This run uses the IHP SG13G2 PDK with a modified .lib file. The gates' delay, capacitance and power values were changed, so the results differ from those of the original IHP SG13G2. The other PDK files (.lef, .gds, wire RC) are unchanged.

--- src/rtl/alu_arbiter.sv ---
// Round-robin arbiter sharing one add/sub/and/or ALU among NREQ requesters; one registered result slot.
// Optional NZCV flags output enabled by defining ALU_ARB_FLAGS_EN.
//
// state | meaning
// EMPTY | result slot holds no valid result (rsp_valid = 0)
// FULL  | result slot holds a result awaiting rsp_ready (rsp_valid = 1)
module alu_arbiter #(
    parameter int N    = 32,
    parameter int NREQ = 4,
    parameter int IDW  = $clog2(NREQ)
) (
    input  logic                clk,
    input  logic                reset_n,
    input  logic [NREQ-1:0]     req_valid,
    input  logic [NREQ*N-1:0]   req_a,
    input  logic [NREQ*N-1:0]   req_b,
    input  logic [NREQ*2-1:0]   req_ctl,
    output logic [NREQ-1:0]     req_ready,
    output logic                rsp_valid,
    input  logic                rsp_ready,
    output logic [N-1:0]        rsp_result,
    output logic [IDW-1:0]      rsp_id
`ifdef ALU_ARB_FLAGS_EN
    ,
    output logic [3:0]          rsp_flags
`endif
);

    typedef enum logic {
        EMPTY = 1'b0,
        FULL  = 1'b1
    } slot_state_t;

    slot_state_t    state;
    logic [IDW-1:0] ptr;
    logic [IDW-1:0] ptr_next;
    logic           free;
    logic           found;
    logic [IDW-1:0] gnt_idx;
    logic [IDW:0]   scan;

    assign rsp_valid = (state == FULL);
    assign free      = !rsp_valid || rsp_ready;

    // Scan starts at ptr and wraps; the grant is withheld while reset is asserted.
    always_comb begin
        found   = 1'b0;
        gnt_idx = '0;
        scan    = '0;
        if (free && reset_n) begin
            for (int k = 0; k < NREQ; k++) begin
                scan = {1'b0, ptr} + (IDW+1)'(k);
                if (scan >= (IDW+1)'(NREQ)) begin
                    scan = scan - (IDW+1)'(NREQ);
                end
                if (!found && req_valid[scan[IDW-1:0]]) begin
                    found   = 1'b1;
                    gnt_idx = scan[IDW-1:0];
                end
            end
        end
    end

    assign req_ready = found ? (NREQ'(1) << gnt_idx) : '0;
    assign ptr_next  = (gnt_idx == IDW'(NREQ-1)) ? '0 : gnt_idx + IDW'(1);

    logic [N-1:0] op_a;
    logic [N-1:0] op_b;
    logic [N-1:0] op_b_eff;
    logic [1:0]   op_ctl;
    logic         op_sub;
    logic [N-1:0] alu_result;

    assign op_a     = req_a[gnt_idx*N +: N];
    assign op_b     = req_b[gnt_idx*N +: N];
    assign op_ctl   = req_ctl[gnt_idx*2 +: 2];
    assign op_sub   = (op_ctl == 2'b01);
    assign op_b_eff = op_sub ? ~op_b : op_b;

`ifdef ALU_ARB_FLAGS_EN
    logic [N:0] sum;
    logic       op_arith;
    logic [3:0] alu_flags;

    assign sum      = {1'b0, op_a} + {1'b0, op_b_eff} + {{N{1'b0}}, op_sub};
    assign op_arith = !op_ctl[1];
`else
    logic [N-1:0] sum;

    assign sum = op_a + op_b_eff + {{(N-1){1'b0}}, op_sub};
`endif

    always_comb begin
        case (op_ctl)
            2'b10:   alu_result = op_a & op_b;
            2'b11:   alu_result = op_a | op_b;
            default: alu_result = sum[N-1:0];
        endcase
    end

`ifdef ALU_ARB_FLAGS_EN
    assign alu_flags = {alu_result[N-1],
                        (alu_result == '0),
                        op_arith & sum[N],
                        op_arith & (op_a[N-1] == op_b_eff[N-1]) & (alu_result[N-1] != op_a[N-1])};
`endif

    // An accept always overwrites the slot, which covers the drain-and-accept case.
    always_ff @(posedge clk or negedge reset_n) begin
        if (!reset_n) begin
            state      <= EMPTY;
            ptr        <= '0;
            rsp_result <= '0;
            rsp_id     <= '0;
`ifdef ALU_ARB_FLAGS_EN
            rsp_flags  <= '0;
`endif
        end else if (found) begin
            state      <= FULL;
            ptr        <= ptr_next;
            rsp_result <= alu_result;
            rsp_id     <= gnt_idx;
`ifdef ALU_ARB_FLAGS_EN
            rsp_flags  <= alu_flags;
`endif
        end else if (state == FULL && rsp_ready) begin
            state <= EMPTY;
        end
    end

endmodule

--- config.mk ---
export PLATFORM = ihp-sg13g2
export DESIGN_NAME = alu_arbiter
export DESIGN_NICKNAME = d
export VERILOG_FILES = /design/src/rtl/alu_arbiter.sv
export SDC_FILE = /design/constraint.sdc
export NUM_CORES = 1
export LEC_CHECK = 0
export BUFFER_PORTS_ARGS = -buffer_cell sg13g2_buf_2
export CAP_MARGIN = 5
export CORE_MARGIN = 30
export CORE_UTILIZATION = 45
export CTS_CLUSTER_DIAMETER = 40
export DETAILED_ROUTE_END_ITERATION = 16
export LIB_FILES = /design/modified/sg13g2_stdcell_typ_1p20V_25C.lib
export PLACE_DENSITY_LB_ADDON = 0.2
export SLEW_MARGIN = 15
export SYNTH_ARGS = -nofsm -noshare
export SYNTH_HDL_FRONTEND = slang
export SYNTH_SLANG_ARGS = --single-unit
export TNS_END_PERCENT = 1
--- constraint.sdc ---
create_clock -name clk -period 13.4 [get_ports clk]
set_clock_uncertainty 0.05 [all_clocks]
set_input_delay 0.67 -clock clk [delete_from_list [all_inputs] [get_ports clk]]
set_output_delay 0.67 -clock clk [all_outputs]
set_load 0.01 [all_outputs]
--- ihp-sg13g2_excerpts/config.mk ---
# Some lines of ihp-sg13g2/config.mk
# A value set with ?= is a default, which the design's own settings replace.
export DONT_USE_CELLS += \
sg13g2_lgcp_1 \
sg13g2_sighold \
sg13g2_slgcp_1 \
sg13g2_dfrbp_2
export MIN_ROUTING_LAYER    ?= Metal2
export MAX_ROUTING_LAYER    ?= Metal5
--- ihp-sg13g2_excerpts/tech.lef ---
# Some lines of ihp-sg13g2/lef/sg13g2_tech.lef
LAYER Metal2
  TYPE ROUTING ;
  DIRECTION VERTICAL ;
  PITCH 0.48 ;
  WIDTH 0.20 ;
END Metal2
LAYER Metal3
  TYPE ROUTING ;
  DIRECTION HORIZONTAL ;
  PITCH 0.42 ;
  WIDTH 0.20 ;
END Metal3
LAYER Metal4
  TYPE ROUTING ;
  DIRECTION VERTICAL ;
  PITCH 0.48 ;
  WIDTH 0.20 ;
END Metal4
LAYER Metal5
  TYPE ROUTING ;
  DIRECTION HORIZONTAL ;
  PITCH 0.42 ;
  WIDTH 0.20 ;
END Metal5
# Some lines of ihp-sg13g2/lef/sg13g2_stdcell.lef
SITE CoreSite
  CLASS CORE ;
  SIZE 0.48 BY 3.78 ;
END CoreSite
--- ihp-sg13g2_excerpts/setRC.tcl ---
# Some lines of ihp-sg13g2/setRC.tcl
# Resistance in kohm and capacitance in pF, per um of wire. Final timing uses extracted values instead.
set_layer_rc -layer Metal2 -resistance 2.53519E-03 -capacitance 1.69121E-04
set_layer_rc -layer Metal3 -resistance 1.54329E-03 -capacitance 1.82832E-04
set_layer_rc -layer Metal4 -resistance 6.31424E-04 -capacitance 1.66454E-04
set_layer_rc -layer Metal5 -resistance 6.84051E-04 -capacitance 8.57431E-05
set_wire_rc -signal -resistance 2.07259E-03 -capacitance 1.73072E-04
set_wire_rc -clock -resistance 2.48603E-03 -capacitance 1.44812E-04
--- ihp-sg13g2_excerpts/modified/cells.lib ---
/* Modified .lib (not the original IHP SG13G2 values) */
/* Excerpt of the modified library that the flow read. It holds, for a selection of cell families,
   the type with the most instances after synthesis of the first run. Some cells of the worst setup
   path after layout of the first run are included. Some of that path's arcs have their delay table,
   with only the index points near the path's slews and loads. Where several tables fit an arc's
   edges, the slowest sets its delay; tables that set no delay on this path are left out. The other
   tables are samples, cut to their first index points. Other cells, attributes and tables are
   omitted. */
/* /design/modified/sg13g2_stdcell_typ_1p20V_25C.lib (modified) */
library (sg13g2_stdcell_typ_1p20V_25C) {
  delay_model : table_lookup;
  capacitive_load_unit (1,pf);
  leakage_power_unit : "1pW";
  time_unit : "1ns";
  voltage_unit : "1V";
  nom_voltage : 1.2;
  power_lut_template (POWER_7x7ds1) {
    variable_1 : input_transition_time;
    variable_2 : total_output_net_capacitance;
  }
  lu_table_template (TIMING_DELAY_7x7ds1) {
    variable_1 : input_net_transition;
    variable_2 : total_output_net_capacitance;
  }
  power_lut_template (passive_POWER_7x1ds1) {
    variable_1 : input_transition_time;
  }
  cell (sg13g2_a21oi_1) {
    area : 9.072;
    cell_leakage_power : 199.19;
    pin (Y) {
      direction : "output";
      function : "!((A1*A2)+B1)";
      timing () {
        related_pin : "A2";
        timing_sense : negative_unate;
        timing_type : combinational;
        cell_rise (TIMING_DELAY_7x7ds1) {
          index_1 ("0.174, 0.3294, 0.6408");
          index_2 ("0.001, 0.0234");
          values ( \
            "0.19126, 0.472679", \
            "0.233708, 0.566424", \
            "0.285734, 0.716949" \
          );
        }
      }
    }
    pin (A1) {
      direction : "input";
      capacitance : 0.00406879;
      rise_capacitance : 0.00403099;
      fall_capacitance : 0.00410659;
    }
    pin (A2) {
      direction : "input";
      capacitance : 0.00411681;
      rise_capacitance : 0.00417936;
      fall_capacitance : 0.00405427;
    }
    pin (B1) {
      direction : "input";
      capacitance : 0.00388569;
      rise_capacitance : 0.00398088;
      fall_capacitance : 0.00379052;
    }
  }
  cell (sg13g2_and2_1) {
    area : 9.072;
    cell_leakage_power : 189.902;
    pin (X) {
      direction : "output";
      function : "(A*B)";
      timing () {
        related_pin : "A";
        timing_sense : positive_unate;
        timing_type : combinational;
        cell_rise (TIMING_DELAY_7x7ds1) {
          index_1 ("0.0186, 0.0966");
          index_2 ("0.001, 0.0234, 0.039");
          values ( \
            "0.0662975, 0.135082, 0.178785", \
            "0.0984872, 0.168245, 0.211872" \
          );
        }
      }
    }
    pin (A) {
      direction : "input";
      capacitance : 0.00361044;
      rise_capacitance : 0.00361301;
      fall_capacitance : 0.00360785;
    }
    pin (B) {
      direction : "input";
      capacitance : 0.00360129;
      rise_capacitance : 0.00367709;
      fall_capacitance : 0.00352549;
    }
  }
  cell (sg13g2_buf_1) {
    area : 7.2576;
    cell_leakage_power : 166.579;
    pin (X) {
      direction : "output";
      function : "A";
    }
    pin (A) {
      direction : "input";
      capacitance : 0.00289714;
      rise_capacitance : 0.00293469;
      fall_capacitance : 0.00285958;
    }
  }
  cell (sg13g2_buf_2) {
    area : 9.072;
    pin (X) {
      direction : "output";
      function : "A";
      timing () {
        related_pin : "A";
        timing_sense : positive_unate;
        timing_type : combinational;
        cell_rise (TIMING_DELAY_7x7ds1) {
          index_1 ("0.0186, 0.0966");
          index_2 ("0.001, 0.0468");
          values ( \
            "0.0695247, 0.15649", \
            "0.11595, 0.204257" \
          );
        }
      }
    }
    pin (A) {
      direction : "input";
      capacitance : 0.00335265;
      rise_capacitance : 0.00340864;
      fall_capacitance : 0.00329667;
    }
  }
  cell (sg13g2_dfrbpq_1) {
    area : 48.9888;
    cell_leakage_power : 1056.77;
    pin (Q) {
      direction : "output";
      function : "IQ";
      timing () {
        related_pin : "CLK";
        timing_sense : non_unate;
        timing_type : rising_edge;
        cell_rise (TIMING_DELAY_7x7ds1) {
          index_1 ("0.0186, 0.0966");
          index_2 ("0.001, 0.0234");
          values ( \
            "0.251662, 0.356705", \
            "0.312152, 0.41812" \
          );
        }
      }
    }
    pin (CLK) {
      direction : "input";
      capacitance : 0.0034344;
      rise_capacitance : 0.00368199;
      fall_capacitance : 0.00314555;
      internal_power () {
        rise_power (passive_POWER_7x1ds1) {
          index_1 ("0.0186, 0.0966");
          values ( \
            "0.013919, 0.0134322" \
          );
        }
      }
    }
    pin (D) {
      direction : "input";
      capacitance : 0.00176033;
      rise_capacitance : 0.00174782;
      fall_capacitance : 0.00177285;
    }
    pin (RESET_B) {
      direction : "input";
      capacitance : 0.00630746;
      rise_capacitance : 0.00631977;
      fall_capacitance : 0.00629719;
    }
    ff (IQ,IQN) {
      clear : "RESET_B'";
      clocked_on : "CLK";
      next_state : "D";
    }
  }
  cell (sg13g2_inv_1) {
    area : 5.4432;
    cell_leakage_power : 156.248;
    pin (Y) {
      direction : "output";
      function : "!(A)";
      timing () {
        related_pin : "A";
        timing_sense : negative_unate;
        timing_type : combinational;
        cell_rise (TIMING_DELAY_7x7ds1) {
          index_1 ("0.0186, 0.0966");
          index_2 ("0.001, 0.0234");
          values ( \
            "0.0306414, 0.126496", \
            "0.0593518, 0.189795" \
          );
        }
      }
    }
    pin (A) {
      direction : "input";
      capacitance : 0.00412913;
      rise_capacitance : 0.00420365;
      fall_capacitance : 0.00405462;
    }
  }
  cell (sg13g2_mux2_1) {
    area : 18.144;
    cell_leakage_power : 605.994;
    pin (X) {
      direction : "output";
      function : "(!S*A0)+(S*A1)";
      timing () {
        related_pin : "S";
        timing_sense : negative_unate;
        timing_type : combinational;
        when : "(A0 * !A1)";
        cell_fall (TIMING_DELAY_7x7ds1) {
          index_1 ("0.0186, 0.0966, 0.174, 0.3294");
          index_2 ("0.001, 0.0234");
          values ( \
            "0.152468, 0.225152", \
            "0.189191, 0.261797", \
            "0.212593, 0.285068", \
            "0.24616, 0.318739" \
          );
        }
      }
    }
    pin (A0) {
      direction : "input";
      capacitance : 0.00325324;
      rise_capacitance : 0.00330292;
      fall_capacitance : 0.00320355;
    }
    pin (A1) {
      direction : "input";
      capacitance : 0.00337499;
      rise_capacitance : 0.00342447;
      fall_capacitance : 0.00332551;
    }
    pin (S) {
      direction : "input";
      capacitance : 0.00590886;
      rise_capacitance : 0.00596301;
      fall_capacitance : 0.00585472;
    }
  }
  cell (sg13g2_nand2_1) {
    area : 7.2576;
    cell_leakage_power : 160.866;
    pin (Y) {
      direction : "output";
      function : "!(A*B)";
      internal_power () {
        related_pin : "B";
        rise_power (POWER_7x7ds1) {
          index_1 ("0.0186, 0.0966");
          index_2 ("0.001, 0.0234, 0.039");
          values ( \
            "0.00157288, 0.00169185, 0.00167195", \
            "0.00144987, 0.00158208, 0.00158627" \
          );
        }
      }
    }
    pin (A) {
      direction : "input";
      capacitance : 0.00398258;
      rise_capacitance : 0.00404014;
      fall_capacitance : 0.00392502;
    }
    pin (B) {
      direction : "input";
      capacitance : 0.00410981;
      rise_capacitance : 0.00427252;
      fall_capacitance : 0.00394708;
    }
  }
  cell (sg13g2_nand3_1) {
    area : 9.072;
    pin (Y) {
      direction : "output";
      function : "!(A*B*C)";
      timing () {
        related_pin : "B";
        timing_sense : negative_unate;
        timing_type : combinational;
        cell_fall (TIMING_DELAY_7x7ds1) {
          index_1 ("0.0186, 0.0966");
          index_2 ("0.039, 0.0648");
          values ( \
            "0.4112, 0.635697", \
            "0.462141, 0.686902" \
          );
        }
      }
    }
    pin (A) {
      direction : "input";
      capacitance : 0.00397408;
      rise_capacitance : 0.00402372;
      fall_capacitance : 0.00392444;
    }
    pin (B) {
      direction : "input";
      capacitance : 0.0041531;
      rise_capacitance : 0.00429858;
      fall_capacitance : 0.00400762;
    }
    pin (C) {
      direction : "input";
      capacitance : 0.00411125;
      rise_capacitance : 0.00427835;
      fall_capacitance : 0.00394416;
    }
  }
  cell (sg13g2_nor2_1) {
    area : 7.2576;
    cell_leakage_power : 196.529;
    pin (Y) {
      direction : "output";
      function : "!(A+B)";
    }
    pin (A) {
      direction : "input";
      capacitance : 0.0040441;
      rise_capacitance : 0.0040062;
      fall_capacitance : 0.00408201;
    }
    pin (B) {
      direction : "input";
      capacitance : 0.00388235;
      rise_capacitance : 0.00398038;
      fall_capacitance : 0.0037843;
    }
  }
  cell (sg13g2_nor3_1) {
    area : 9.072;
    pin (Y) {
      direction : "output";
      function : "!(A+B+C)";
      timing () {
        related_pin : "C";
        timing_sense : negative_unate;
        timing_type : combinational;
        cell_fall (TIMING_DELAY_7x7ds1) {
          index_1 ("0.174, 0.3294, 0.6408, 1.263");
          index_2 ("0.001, 0.0234");
          values ( \
            "0.0783515, 0.201461", \
            "0.0985098, 0.268419", \
            "0.123303, 0.365705", \
            "0.149057, 0.497089" \
          );
        }
      }
    }
    pin (A) {
      direction : "input";
      capacitance : 0.0040046;
      rise_capacitance : 0.00395027;
      fall_capacitance : 0.00405892;
    }
    pin (B) {
      direction : "input";
      capacitance : 0.00401961;
      rise_capacitance : 0.00400682;
      fall_capacitance : 0.0040324;
    }
    pin (C) {
      direction : "input";
      capacitance : 0.00385535;
      rise_capacitance : 0.00395832;
      fall_capacitance : 0.00375238;
    }
  }
  cell (sg13g2_o21ai_1) {
    area : 9.072;
    cell_leakage_power : 265.944;
    pin (Y) {
      direction : "output";
      function : "!((A1+A2)*B1)";
      timing () {
        related_pin : "A1";
        timing_sense : negative_unate;
        timing_type : combinational;
        cell_fall (TIMING_DELAY_7x7ds1) {
          index_1 ("0.174, 0.3294");
          index_2 ("0.001, 0.0234, 0.039");
          values ( \
            "0.108762, 0.249621, 0.331604", \
            "0.134879, 0.308004, 0.399241" \
          );
        }
      }
      internal_power () {
        related_pin : "B1";
        rise_power (POWER_7x7ds1) {
          index_1 ("0.0186, 0.0966, 0.174");
          index_2 ("0.001, 0.0234, 0.039");
          values ( \
            "0.00169162, 0.0022046, 0.00219698", \
            "0.00153842, 0.00196884, 0.00200777", \
            "0.00168653, 0.00182435, 0.00196055" \
          );
        }
      }
    }
    pin (A1) {
      direction : "input";
      capacitance : 0.0047876;
      rise_capacitance : 0.00491914;
      fall_capacitance : 0.00465607;
    }
    pin (A2) {
      direction : "input";
      capacitance : 0.00474365;
      rise_capacitance : 0.00500911;
      fall_capacitance : 0.0044782;
    }
    pin (B1) {
      direction : "input";
      capacitance : 0.00455767;
      rise_capacitance : 0.00468546;
      fall_capacitance : 0.00442989;
    }
  }
  cell (sg13g2_or2_1) {
    area : 9.072;
    cell_leakage_power : 197.619;
    pin (X) {
      direction : "output";
      function : "(A+B)";
      timing () {
        related_pin : "A";
        timing_sense : positive_unate;
        timing_type : combinational;
        cell_fall (TIMING_DELAY_7x7ds1) {
          index_1 ("0.3294, 0.6408");
          index_2 ("0.0234, 0.039");
          values ( \
            "0.313347, 0.360924", \
            "0.375402, 0.424135" \
          );
        }
      }
    }
    pin (A) {
      direction : "input";
      capacitance : 0.00313531;
      rise_capacitance : 0.00312331;
      fall_capacitance : 0.0031473;
    }
    pin (B) {
      direction : "input";
      capacitance : 0.00291734;
      rise_capacitance : 0.00298318;
      fall_capacitance : 0.00285149;
    }
  }
  cell (sg13g2_xnor2_1) {
    area : 14.5152;
    cell_leakage_power : 278.517;
    pin (Y) {
      direction : "output";
      function : "!(A^B)";
      timing () {
        related_pin : "A";
        timing_sense : non_unate;
        timing_type : combinational;
        cell_rise (TIMING_DELAY_7x7ds1) {
          index_1 ("0.0186, 0.0966");
          index_2 ("0.001, 0.0234");
          values ( \
            "0.102265, 0.35046", \
            "0.154043, 0.410936" \
          );
        }
      }
    }
    pin (A) {
      direction : "input";
      capacitance : 0.00680237;
      rise_capacitance : 0.00684253;
      fall_capacitance : 0.00676221;
    }
    pin (B) {
      direction : "input";
      capacitance : 0.00615686;
      rise_capacitance : 0.00618263;
      fall_capacitance : 0.00613108;
    }
  }
}
Results with the modified .lib:
; ---- Yosys cells after proc, flatten, opt, wreduce, memory -nomap -nowiden
; Cells that the tools add are included.
[totals]
romBits = 0
ramBits = 0
ff_bits = 37
inputBits = 271
output_inout_bits = 39
latchBits = 0
mem_count = 0
word_cells = 79
[op_classes]
n_mux = 35
add_sub_neg = 10
eq_ne = 4
shifts = 4
multipliers = 0
n_div = 0
magnitude_cmp = 8
n_bitwise = 3
n_reduce_logical = 11
[ops]
columns = operator, count
row1 = $shiftx 128x8->32, 2
row2 = $pmux 32 s2, 1
row3 = $add 32x1->32, 1
row4 = $add 32x32->32, 1
row5 = $and 32x32->32, 1
row6 = $mux 32, 1
row7 = $not 32->32, 1
row8 = $or 32x32->32, 1
row9 = $mux 2, 14
row10 = $mux 1, 14
row11 = $lt 2x3->1 const B, 4
row12 = $ge 3x3->1 const B, 3
row13 = $bmux 1 s2, 4
row14 = $shiftx 8x4->2, 1
row15 = $sub 2x1->2 const B, 4
row16 = $add 2x2->3 const B, 2
row17 = $eq 2x2->1 const B, 3
row18 = $logic_and 1x1->1, 5
row19 = $logic_not 1->1, 4
row20 = $mux 4, 1
row21 = $shl 1x2->4 const A, 1
row22 = $add 2x1->3 const B, 1
row23 = $ge 2x3->1 const B, 1
row24 = $add 2x1->2 const B, 1
row25 = 3 further kinds, 3

; ---- Longest topological paths before layout
; Gate-level depths: netlist of the first run.
[depth]
depth_word = 26
mapped_depth = 31
ltp_nobuf = 24

; ---- Worst setup path after synthesis of the first run
; No wires, ideal clock.
[synth_timing]
path_kind = input-to-reg
startpoint = input req_valid[3]
endpoint = register rsp_result[31]
required_ns = 13.143
setup_time_ns = 0.207
path_stages = 27
arrival_time_ns = 7.345
path_slack_ns = 5.798
n_path_buf = 4
path_cell_list = buf_4 inv_1 a221oi_1 buf_2 buf_4 buf_2 a21oi_1 o21ai_1 nand3b_1 a221oi_1 nand4_1 a221oi_1 nand3b_1 a21oi_2 nor2_2 a221oi_1 nor2_2 a22oi_1 a21o_2 a21oi_2 o21ai_1 o21ai_1 nor2_1 a21oi_2 xnor2_1 a221oi_1 a21o_1
[synth_via]
elab_chain_cells = 22
elab_cells_between_ends = 40
cone_classes = add/sub: 2 / eq/ne: 3 / shift: 3 / mux: 23 / bitwise: 3 / reduce/logical: 6
[synth_rtl]
columns = item, line_no
row1 = start: declaration, 14  ; input logic [NREQ-1:0] req_valid,
row2 = $bmux 1 s2, 56  ; if (!found && req_valid[scan[IDW-1:0]]) begin
row3 = $mux 1 (implied by the code), 56
row4 = $mux 1, 56
row5 = $mux 1, 50  ; if (free && reset_n) begin
row6 = $logic_not 1->1, 56
row7 = $logic_and 1x1->1, 56
row8 = $mux 1, 56
row9 = $mux 1, 50
row10 = (+6 left out), -
row11 = $mux 2, 56
row12 = $mux 2, 50
row13 = $shiftx 128x8->32 / $shiftx 8x4->2 (equally long branches), "75, 76"
row14 = $not 32->32 / $eq 2x1->1 (equally long branches), "78, 77"
row15 = $mux 32, 78  ; assign op_b_eff = op_sub ? ~op_b : op_b;
row16 = $add 32x32->32, 90  ; assign sum = op_a + op_b_eff + {{(N-1){1'b0}}, op_sub};
row17 = $add 32x1->32, 90
row18 = $pmux 32 s2, 94  ; case (op_ctl)
row19 = end signal: assignment, 121  ; rsp_result <= alu_result;
row20 = end: declaration, 21  ; output logic [N-1:0] rsp_result,
; Parallel ways exist; a longest one is shown, timed or not. The select of a mux whose other input is x is not followed.
; A chain may end at the register's enable or synchronous reset.

; ---- Final worst setup path of the first run
[layout_timing]
startpoint = input req_valid[0]
endpoint = register rsp_result[18]
; The elaborated chain is that of the path after synthesis.

; ---- The excerpt's cells in the synthesized netlist of the first run
[synth_cell_usage]
columns = cell, count, area_um2
row1 = nand2_1, 180, 1306.4
row2 = o21ai_1, 177, 1605.7
row3 = a21oi_1, 143, 1297.3
row4 = buf_1, 113, 820.1
row5 = nor2_1, 99, 718.5
row6 = and2_1, 87, 789.3
row7 = mux2_1, 63, 1143.1
row8 = nor3_1, 52, 471.7
row9 = xnor2_1, 43, 624.2
row10 = inv_1, 43, 234.1
row11 = dfrbpq_1, 37, 1812.6
row12 = nand3_1, 37, 335.7
row13 = or2_1, 24, 217.7
row14 = buf_2, 18, 163.3
row15 = other types (21), 337, 4113.2
row16 = all cells, 1453, 15652.8

; ---- Cell delays on the worst setup path of the routed design of the first run
; With extracted wires. A load is pins plus wire; the timer also models wire resistance, so a delay can differ from the table's value at that load.
[layout_launch]
path_kind = input-to-reg
port_arrival_ns = 0.6700
[layout_path_arcs]
columns = cell, pins, edge_in_out, input_wire_delay_ns, in_slew_ns, load_pF, cell_delay_ns
row1 = buf_2, A->X, rise->rise, 0.0001, 0.0002, 0.0399, 0.1317
row2 = nand2_1, B->Y, rise->fall, 0.0006, 0.1113, 0.0047, 0.1175
row3 = a221oi_1, B2->Y, fall->rise, 0.0000, 0.0905, 0.0339, 0.8165
row4 = nor4_2, D->Y, rise->fall, 0.0003, 0.9008, 0.0256, 0.2918
row5 = a221oi_1, B2->Y, fall->rise, 0.0001, 0.2496, 0.0439, 1.0903
row6 = a21oi_1, A1->Y, rise->fall, 0.0014, 1.1392, 0.0109, 0.5839
row7 = a221oi_1, A2->Y, fall->rise, 0.0001, 0.4675, 0.0128, 0.6482
row8 = a21oi_1, A2->Y, rise->fall, 0.0001, 0.4886, 0.0164, 0.4806
row9 = or2_1, A->X, fall->fall, 0.0004, 0.3313, 0.0303, 0.3345
row10 = a21o_1, A2->X, fall->fall, 0.0001, 0.1404, 0.0106, 0.3292
row11 = a221oi_1, A2->Y, fall->rise, 0.0001, 0.0945, 0.0048, 0.3473
row12 = nor3_1, A->Y, rise->fall, 0.0000, 0.2534, 0.0155, 0.2024
row13 = nand3_1, A->Y, fall->rise, 0.0002, 0.1739, 0.0055, 0.1203
row14 = nand3_1, B->Y, rise->fall, 0.0000, 0.0938, 0.0411, 0.4777
row15 = a21oi_2, A2->Y, fall->rise, 0.0010, 0.5164, 0.0162, 0.3829
row16 = o21ai_1, A1->Y, rise->fall, 0.0002, 0.2721, 0.0055, 0.1576
row17 = a22oi_1, B1->Y, fall->rise, 0.0000, 0.0963, 0.0186, 0.3731
row18 = nor3_1, C->Y, rise->fall, 0.0002, 0.4205, 0.0148, 0.2231
row19 = a22oi_1, A2->Y, fall->rise, 0.0002, 0.3125, 0.0255, 0.5957
row20 = a21oi_1, A2->Y, rise->fall, 0.0003, 0.5172, 0.0098, 0.3962
row21 = a21oi_1, A2->Y, fall->rise, 0.0000, 0.4545, 0.0062, 0.3418
row22 = a22oi_1, A2->Y, rise->fall, 0.0001, 0.2432, 0.0046, 0.2521
row23 = nor2_1, B->Y, fall->rise, 0.0000, 0.1625, 0.0067, 0.1443
row24 = mux2_1, S->X, rise->fall, 0.0001, 0.1219, 0.0022, 0.2006
[layout_capture]
arrival_time_ns = 9.7148
required_ns = 13.4295
path_slack_ns = 3.7146

Results with the modified .lib:
==> results of run 1 <==
routing by layer:
| metal | share of wire | track usage | vias to the layer above |
|---|---|---|---|
| Metal1 | - | - | 5836 |
| Metal2 | 0.48 | 0.2795 | 5476 |
| Metal5 | 0.00095 | 0 | - |
| Metal4 | 0.061 | 0.004803 | 12 |
| Metal3 | 0.46 | 0.1903 | 512 |
metrics by stage:
stage | hold slack (ns) | setup WS [ns] | total power, mW | utilization
floorplan | 0.4362 | 5.798 | 1.117 | -
global placement | 0.4100 | 4.058 | 1.350 | 0.5313
detailed placement | 0.4139 | 3.759 | 1.368 | 0.5313
CTS | 0.4355 | 4.016 | 1.474 | 0.5382
global route | 0.4420 | 3.136 | 1.591 | 0.5382
finish | 0.4265 | 3.715 | 1.488 | 0.5382
worst paths after layout:
check	slack, ns	cells past startpoint	end
max	3.71	24	rsp_result[18]
min	0.43	1	rsp_result[19]
max reg2reg	3.77	25	rsp_result[18]
min reg2reg	0.43	1	rsp_result[19]
max in group asynchronous	11.00	4	rsp_result[17]
min in group asynchronous	0.86	1	rsp_result[24]
worst max-delay path: stages:
cell and delay [ns]:
buf_2 0.13, nand2_1 0.12, a221oi_1 0.82, nor4_2 0.29
a221oi_1 1.09, a21oi_1 0.58, a221oi_1 0.65, a21oi_1 0.48
or2_1 0.33, a21o_1 0.33, a221oi_1 0.35, nor3_1 0.20
nand3_1 0.12, nand3_1 0.48, a21oi_2 0.38, o21ai_1 0.16
a22oi_1 0.37, nor3_1 0.22, a22oi_1 0.60, a21oi_1 0.40
a21oi_1 0.34, a22oi_1 0.25, nor2_1 0.14, mux2_1 0.20
power by group through the flow:
stage | registers, mW | clock network, mW | logic, mW
finish | 0.296 | 0.103 | 1.09
detailed placement | 0.299 | 0 | 1.07
global placement | 0.298 | 0 | 1.05
global route | 0.301 | 0.109 | 1.18
CTS | 0.297 | 0.104 | 1.07
floorplan | 0.303 | 0 | 0.814
sequential cells by signal (all words and copies together) (netlist names):
| signal | flops |
|---|---|
| ptr | 2 |
| rsp_result | 32 |
| rsp_id | 2 |
| rsp_valid | 1 |
Yosys cell counts:
cell and number:
nand2_1 180, o21ai_1 177, a21oi_1 143, buf_1 113, nor2_1 99, a22oi_1 98
and2_1 87, mux2_1 63, a221oi_1 53, nor3_1 52, inv_1 43, xnor2_1 43
and3_1 41, a21o_1 38, dfrbpq_1 37, nand3_1 37, nand2b_1 24, or2_1 24
buf_2 18, nor2b_1 15, buf_4 10, nand3b_1 7, nand4_1 7, nor4_1 6
or3_1 6, xor2_1 6, a21oi_2 5, and4_1 4, nand2_2 4, or4_1 4
buf_8 3, nor2_2 3, a21o_2 1, nor2b_2 1, nor4_2 1
cells by family (layout without fill, tap and decap cells):
group | after synthesis | after routing
flip-flops | 37 | 37
AND/OR/NAND/NOR | 602 | 602
AO/OA/AOI/OAI | 515 | 515
XOR/XNOR | 49 | 49
buffers and inverters | 187 | 511
multiplexers | 63 | 63
area by class of cell:
cell class | count | area share
clock buffer | 12 | 0.01290
inverter | 43 | 0.01261
multi-input combinational | 1229 | 0.6684
sequential | 37 | 0.09763
timing repair buffer | 456 | 0.2084
==> impl_metrics.yaml, run 1 <==
finish:
  nets: 2047
  ff_latch_area_um2: 1813
  n_fill_cell: 2177
  final_common_cell: "buf_2"
  synthToLayoutAreaGrowth_pct: 18.59
  drive_gt1_frac: 0.1891
  final_cell_mix: "buf_2 (312), nand2_1 (180), o21ai_1 (177)"
  multi_input_area_um2: 12410
  n_antenna_cell: 0
  stdcell_area_um2: 18570
  finalNonFillerCells: 1777
floorplan:
  core-area_um2: 34500
  die_h_um: 246.5
  die_x_um: 246.5
  num_rows: 49
  dieArea_um2: 60770
  ios: 310
  initial_core_util: 0.4539
  num_tap_cells: 0
critical_path:
  worstSetupStartpoint: "req_valid[0]"
  cp_data_arrival_time_ns: 9.71
  cp.required_ns: 13.43
  crit_type: "in -> reg"
  r2r_start: "ptr[1]"
  cp-end-kind: "flip-flop"
  cp_max_fo: 7
  critPathLaunchType: "input port"
drt:
  drt_iter0_drc: 1010
  wl_metal4_mm: 3.424
  drt-pass1-iter-count: 5
  wirelength_mm: 55.80
  routedWlPerCell_um: 31.40
  via_per_inst: 6.661
  num_vias: 11840
  drcViolationCount: 0
  ant_nets: 0
  wl_metal3_mm: 25.55
  wirelength_metal2_mm: 26.77
global_routing:
  grt_pass1_wl_mm: 81.09
  grt.overflow.total: 0
  grtUsageTotal: 0.1163
  antenna_found_initial: 0
  grt_pass1_vias: 11160
  grt_max_degree: 9
job:
  drv_cap: 0
yosys:
  synthMuxAreaShare: 0.07303
  ys_types: 35
  synth-xor-area-share: 0.04544
  yosys_warnings: 1
  synth-seq-cells: 37
  synth_comb_area_leader: "compound AO/OA/AOI/OAI gates"
  synth_area_leaders: "dfrbpq_1 (12%), o21ai_1 (10%), nand2_1 (8.3%), a21oi_1 (8.3%), mux2_1 (7.3%)"
  synth-simple-area-share: 0.3352
  seq_area_frac_synth: 0.1158
  synth_top_area_cell: "dfrbpq_1"
  synth_compound_area_frac: 0.3389
  syn_nets: 1724
  syn_area_per_cell_um2: 10.78
  mappedNetlistArea_um2: 15660
  synth_top_area_share: 0.1158
  synthCells: 1453
timing:
  fmax_ghz: 0.1032
  fin_setup_tns_ns: 0
  tightest_slew_ns: 1.410
  drv_slew: 0
  max_slew_margin: 0.4376
  drv_fanout: 0
  hold_violations: 0
  fin_crit_sh: 0.7228
  setup_viol: 0
  rsz0062_at_grt: "no"
  period_minus_slack_ns: 9.685
power_and_ir_drop:
  p_int_uw: 727.9
  ir_drop_mv: 1.667
  clockPowerShare: 0.069
  p_sw_frac: 0.5094
  power_density_nw_per_um2: 80.14
  seqPwrFrac: 0.199
  switchingPower_uw: 757.9
  p_leak_nw: 2144
  comb_power_share: 0.731
clocking:
  clk_path_buf_depth: 2
  tritoncts: "done"
  cts-buffers-inserted: 9
  ctsHoldBuffers: 0
  htreeDepth: 3
  cts-root-buf: "buf_8"
  ctsResizeCount: 0
  cts_setup_buffers: 0
  clk_pin_slew_ns: 0.05
  clock_sinks: 37
  insertion_delay_ns: 0.26
placement:
  dpl.cell_count: 1765
  dp_hpwl_mm: 47.82
  io_buffers: 309
  gp_congestion: 0.6283
  place_area_um2: 18330
min_path:
  holdCritPathClass: "reg -> reg"
  hp-start: "rsp_result[19]"
status:
  outcome: "complete, no violations"
Note: power is estimated with default switching activity, not from simulation.
==> run 2, diff against run 1 <==
clock period = 8.4 ns   (was 13.4 ns; I/O delays follow)
Results with the modified .lib:
==> run 2 against run 1 <==
Net effect: global-route usage hardly changed; first-iteration DRC count is 16% lower; routed wire length is 1.3% higher; combinational power is 64% higher; total power is 63% higher; core utilization is 1.8 points higher; non-clock buffer count is 68 higher; critical path depth is 4 higher; largest power group unchanged.
==> impl_metrics.yaml, run 2 (synthesis gave the netlist of run 1 again) <==
critical_path:
  critPathLaunchType: "flip-flop"
  cp.required_ns: 8.40
  critical-path-max-stage-delay_ns: 0.54
  crit_type: "reg -> reg"
  cp_max_fo: 8
  cp_slowest_cell: "a221oi_1"
  cp_data_arrival_time_ns: 7.98
  cp-end-kind: "flip-flop"
  timing.critical_path.mode_cell: "a221oi_1"
drt:
  drt-pass1-iter-count: 5
  ant_nets: 0
  via_per_inst: 6.598
  num_vias: 12170
  drt_iter0_drc: 852
  wirelength_mm: 56.53
  drcViolationCount: 0
  routedWlPerCell_um: 30.64
finish:
  nets: 2115
  final_cell_mix: "buf_2 (332), buf_1 (194), o21ai_1 (177)"
  finalNonFillerCells: 1845
  drive_gt1_frac: 0.2022
  synthToLayoutAreaGrowth_pct: 22.45
  n_antenna_cell: 0
  largest_reg_flops: 32
  regMostFlops: "rsp_result"
  stdcell_area_um2: 19170
  reg.largest.list: "rsp_result (32), ptr (2), rsp_id (2)"
  final_common_cell: "buf_2"
timing:
  hold_violations: 0
  fmax_ghz: 0.1253
  period_minus_slack_ns: 7.983
  fin_setup_tns_ns: 0
  tightest_slew_ns: 0.9389
  max_slew_margin: 0.6256
  setup_viol: 0
  drv_slew: 0
  fin_crit_sh: 0.9504
  drv_fanout: 0
clocking:
  clk_path_buf_depth: 2
  cts-root-buf: "buf_8"
  htreeDepth: 3
  clock_sinks: 37
  cts-buffers-inserted: 9
  insertion_delay_ns: 0.26
  clk_pin_slew_ns: 0.05
  tritoncts: "done"
  ctsHoldBuffers: 0
floorplan:
  ios: 310
  die_h_um: 246.5
  dieArea_um2: 60770
  num_rows: 49
  die_x_um: 246.5
  core-area_um2: 34500
  initial_core_util: 0.4539
  num_tap_cells: 0
status:
  outcome: "complete, no violations"
job:
  drv_cap: 0
placement:
  dpl.cell_count: 1796
  io_buffers: 309
  dp_hpwl_mm: 48.31
  gp_congestion: 0.6356
  place_area_um2: 18560
min_path:
  holdCritPathClass: "reg -> reg"
global_routing:
  grt.overflow.total: 0
  grt_pass1_wl_mm: 81.40
  grtUsageTotal: 0.1164
  antenna_found_initial: 0
  grt_max_degree: 9
  grt_pass1_vias: 11230
power_and_ir_drop:
  p_leak_nw: 2067
  total_power_mw: 2.432
  power_density_nw_per_um2: 126.9
  ir_drop_mv: 3.127
[run 2: worst paths after layout]
path / from / to / slack (ns) / cells past startpoint
max: ptr[0] / rsp_result[31] / 0.42 / 28
min: rsp_result[24] / rsp_result[24] / 0.43 / 2
max reg2reg: ptr[0] / rsp_result[31] / 0.42 / 28
min reg2reg: rsp_result[24] / rsp_result[24] / 0.43 / 2
max in group asynchronous: reset_n / rsp_result[18] / 6.48 / 4
min in group asynchronous: reset_n / ptr[0] / 0.57 / 1
[run 2: timing repair]
| item | in CTS | in global routing |
|---|---|---|
| setup endpoints to repair | 2 | 7 |
| resized for setup | 3 | 23 |
| hold endpoints to repair | 0 | 0 |
| pin swaps | 6 | 33 |
| setup buffers | 3 | 34 |
[run 2: per-stage QoR]
stage	util	hold slack, ns	worst slack (ns)
floorplan	-	0.4362	1.048
global placement	0.5380	0.4094	0.02977
detailed placement	0.5380	0.4216	-0.2249
CTS	0.5460	0.4392	0.002251
global route	0.5558	0.4602	-0.08762
finish	0.5558	0.4338	0.4166
[run 2: power breakdown]
group,internal [mW],switching (mW)
registers,0.440,0.0353
clock network,0.0938,0.0680
logic,0.661,1.13
total,1.20,1.24
[run 2: metal layers]
layer   vias up  routed length, µm  track usage
Metal1     5991                  -            -
Metal2     5602              27000       0.2801
Metal3      574              25780       0.1913
Metal4        6               3673     0.003461
Metal5        -                 79            0
[run 2: final cells by class]
type                       instances  area (µm²)
timing repair buffer             524        4407
sequential                        37        1816
inverter                          43       234.1
fill                            2183       15320
multi-input combinational       1229       12470
clock buffer                      12       239.5
[run 2: critical path: cells and delay by family (launching register included)]
kind | cells | cell delay (ns)
DFF | 1 | 0.37
buffers and inverters | 5 | 0.98
muxes | 1 | 0.21
xor gates and xnor gates | 2 | 0.78
and+or+nand+nor | 5 | 1.09
AOI/OAI and AO/OA | 15 | 4.28
==> run 3, diff against run 2 <==
ABC_AREA = 1   (was unset)
clock period = 9.87 ns   (was 8.4 ns; I/O delays follow)
Results with the modified .lib:
==> run 3 against run 2 <==
Net effect: clock-buffer cell count unchanged; fmax grew 0.66%; first-iteration DRC count fell by 61%; synthesized cell count shrank 35%; non-clock buffer count fell by 142; via count fell by 40%; global-route usage shrank 1.2 points; worst setup slack improved by 1.5 ns; hold slack lost 0.013 ns; critical endpoint is now rsp_result[26].
==> impl_metrics.yaml, run 3 <==
drt:
  via_per_inst: 5.699
  wirelength_mm: 35.75
  num_vias: 7329
  drt-pass1-iter-count: 4
  routedWlPerCell_um: 27.80
  drt_iter0_drc: 336
  ant_nets: 0
  drcViolationCount: 0
finish:
  largest_reg_flops: 32
  regMostFlops: "rsp_result"
  finalNonFillerCells: 1286
  finalCoreUtilization: 0.5978
  n_antenna_cell: 0
  drive_gt1_frac: 0.3040
  nets: 1556
  final_common_cell: "buf_2"
  n_fill_cell: 1334
  reg.largest.list: "rsp_result (32), ptr (2), rsp_id (2)"
  final_cell_mix: "buf_2 (312), nor2_1 (137), nand2_1 (132)"
  synthToLayoutAreaGrowth_pct: 30.74
clocking:
  cts-buffers-inserted: 9
  clk_path_buf_depth: 2
  clk_pin_slew_ns: 0.04
  cts-root-buf: "buf_8"
  clock_sinks: 37
  htreeDepth: 3
  cts_setup_buffers: 0
  ctsResizeCount: 0
  ctsHoldBuffers: 0
  tritoncts: "done"
  insertion_delay_ns: 0.24
timing:
  drv_slew: 0
  max_slew_margin: 0.6992
  drv_fanout: 0
  fin_crit_sh: 0.8035
  final_critical_path_setup_slack_ns: 1.939
  setup_viol: 0
  rsz0062_at_grt: "no"
  fin_setup_tns_ns: 0
  period_minus_slack_ns: 7.931
  tightest_slew_ns: 0.7543
  hold_violations: 0
  fmax_ghz: 0.1261
yosys:
  synth-seq-cells: 37
  synth_most_common_cell: "nor2_1"
  ys_types: 32
  syn_nets: 1215
  synth_top_area_share: 0.1802
  synthCells: 944
  seq_area_frac_synth: 0.1802
  syn_area_per_cell_um2: 10.66
  synth_common_cells: "nor2_1 (137), nand2_1 (132), a22oi_1 (128)"
  synth_area_leaders: "dfrbpq_1 (18%), a22oi_1 (14%), nor2_1 (9.9%), nand2_1 (9.5%), o21ai_1 (5.8%)"
  dominantRegCellSynth: "dfrbpq_1"
  synth_top_area_cell: "dfrbpq_1"
  mappedNetlistArea_um2: 10060
  yosys_warnings: 1
critical_path:
  cp.required_ns: 9.80
  timing.critical_path.mode_cell: "nor2b_2"
  critical-path-max-stage-delay_ns: 0.67
  cp_max_fo: 8
  crit_type: "reg -> reg"
  cp_slowest_cell: "nand3_1"
  critPathLaunchType: "flip-flop"
  cp_data_arrival_time_ns: 7.86
  cp-end-kind: "flip-flop"
placement:
  dp_hpwl_mm: 31.11
  gp_congestion: 0.6143
  place_ws_ns: 2.008
  io_buffers: 309
  dpl.cell_count: 1274
floorplan:
  core-area_um2: 22010
  dieArea_um2: 43900
  num_rows: 39
  initial_core_util: 0.4573
  die_x_um: 209.5
  num_tap_cells: 0
  ios: 310
  die_h_um: 209.5
global_routing:
  grt_max_degree: 9
  grt.overflow.total: 0
  grt_pass1_wl_mm: 52.44
  grtUsageTotal: 0.1041
  antenna_found_initial: 0
  grt_pass1_vias: 7399
job:
  drv_cap: 0
status:
  outcome: "complete, no violations"
min_path:
  holdCritPathClass: "in -> reg"
run 3: cell count changes in the layout (fill, tap and decap cells not counted), moves of 30 or more:
cell and delta:
a21o_1 -31, a21oi_1 -93, a221oi_1 -33, a22oi_1 +30
and2_1 -56, buf_1 -121, inv_1 +55, mux2_1 -63
nand2_1 -41, nor2_1 +39, nor3_1 -33, o21ai_1 -113
run 3: area by class of cell:
class	count	area [µm²]	area share
Multi-Input combinational cell	752	7187	0.5463
Timing Repair Buffer	382	3333	0.2533
Sequential cell	37	1813	0.1378
Inverter	103	584.2	0.04441
Clock buffer	12	239.5	0.01820
run 3: path summary, 6_finish.rpt:
check,from,end,slack [ns],cells after the start
min reg2reg,rsp_result[7],rsp_result[7],0.45,2
max,ptr[0],rsp_result[26],1.94,44
max in group asynchronous,reset_n,rsp_result[14],8.34,3
min in group asynchronous,reset_n,rsp_id[1],0.56,1
min,rsp_ready,rsp_valid,0.42,2
max reg2reg,ptr[0],rsp_result[26],1.94,44
run 3: kinds of logic (layout without fill, tap and decap cells):
family / Yosys count / in the layout / share of synthesized area
AOI/OAI and AO/OA: 264 / 264 / 0.2737
xor gates and xnor gates: 29 / 29 / 0.04185
buffers and inverters: 155 / 497 / 0.1057
DFF: 37 / 37 / 0.1802
and+or+nand+nor: 459 / 459 / 0.3985
run 3: stage by stage:
step / hold slack (ns) / cell area (µm²)
finish: 0.4207 / 13160
global route: 0.4150 / 13160
floorplan: 0.4477 / 10060
detailed placement: 0.4344 / 12920
CTS: 0.4066 / 13160
global placement: 0.4210 / 12920
run 3: critical path: cells and delay by family, from the launching register on:
family	cells	cell delay [ns]
flip-flops	1	0.58
buffers and inverters	3	0.81
AND/OR/NAND/NOR	40	6.04
AO/OA/AOI/OAI	1	0.18
run 3: routing by layer:
metal / GRT usage / routed length, µm
Metal2: 0.2387 / 17580
Metal3: 0.1821 / 17050
Metal4: 0.001179 / 1110
Metal5: 0 / 14
Power of run 3 is left out: the tool's default activity adds up to more than one toggle a clock period on the data nets, which glitch-free logic cannot reach.
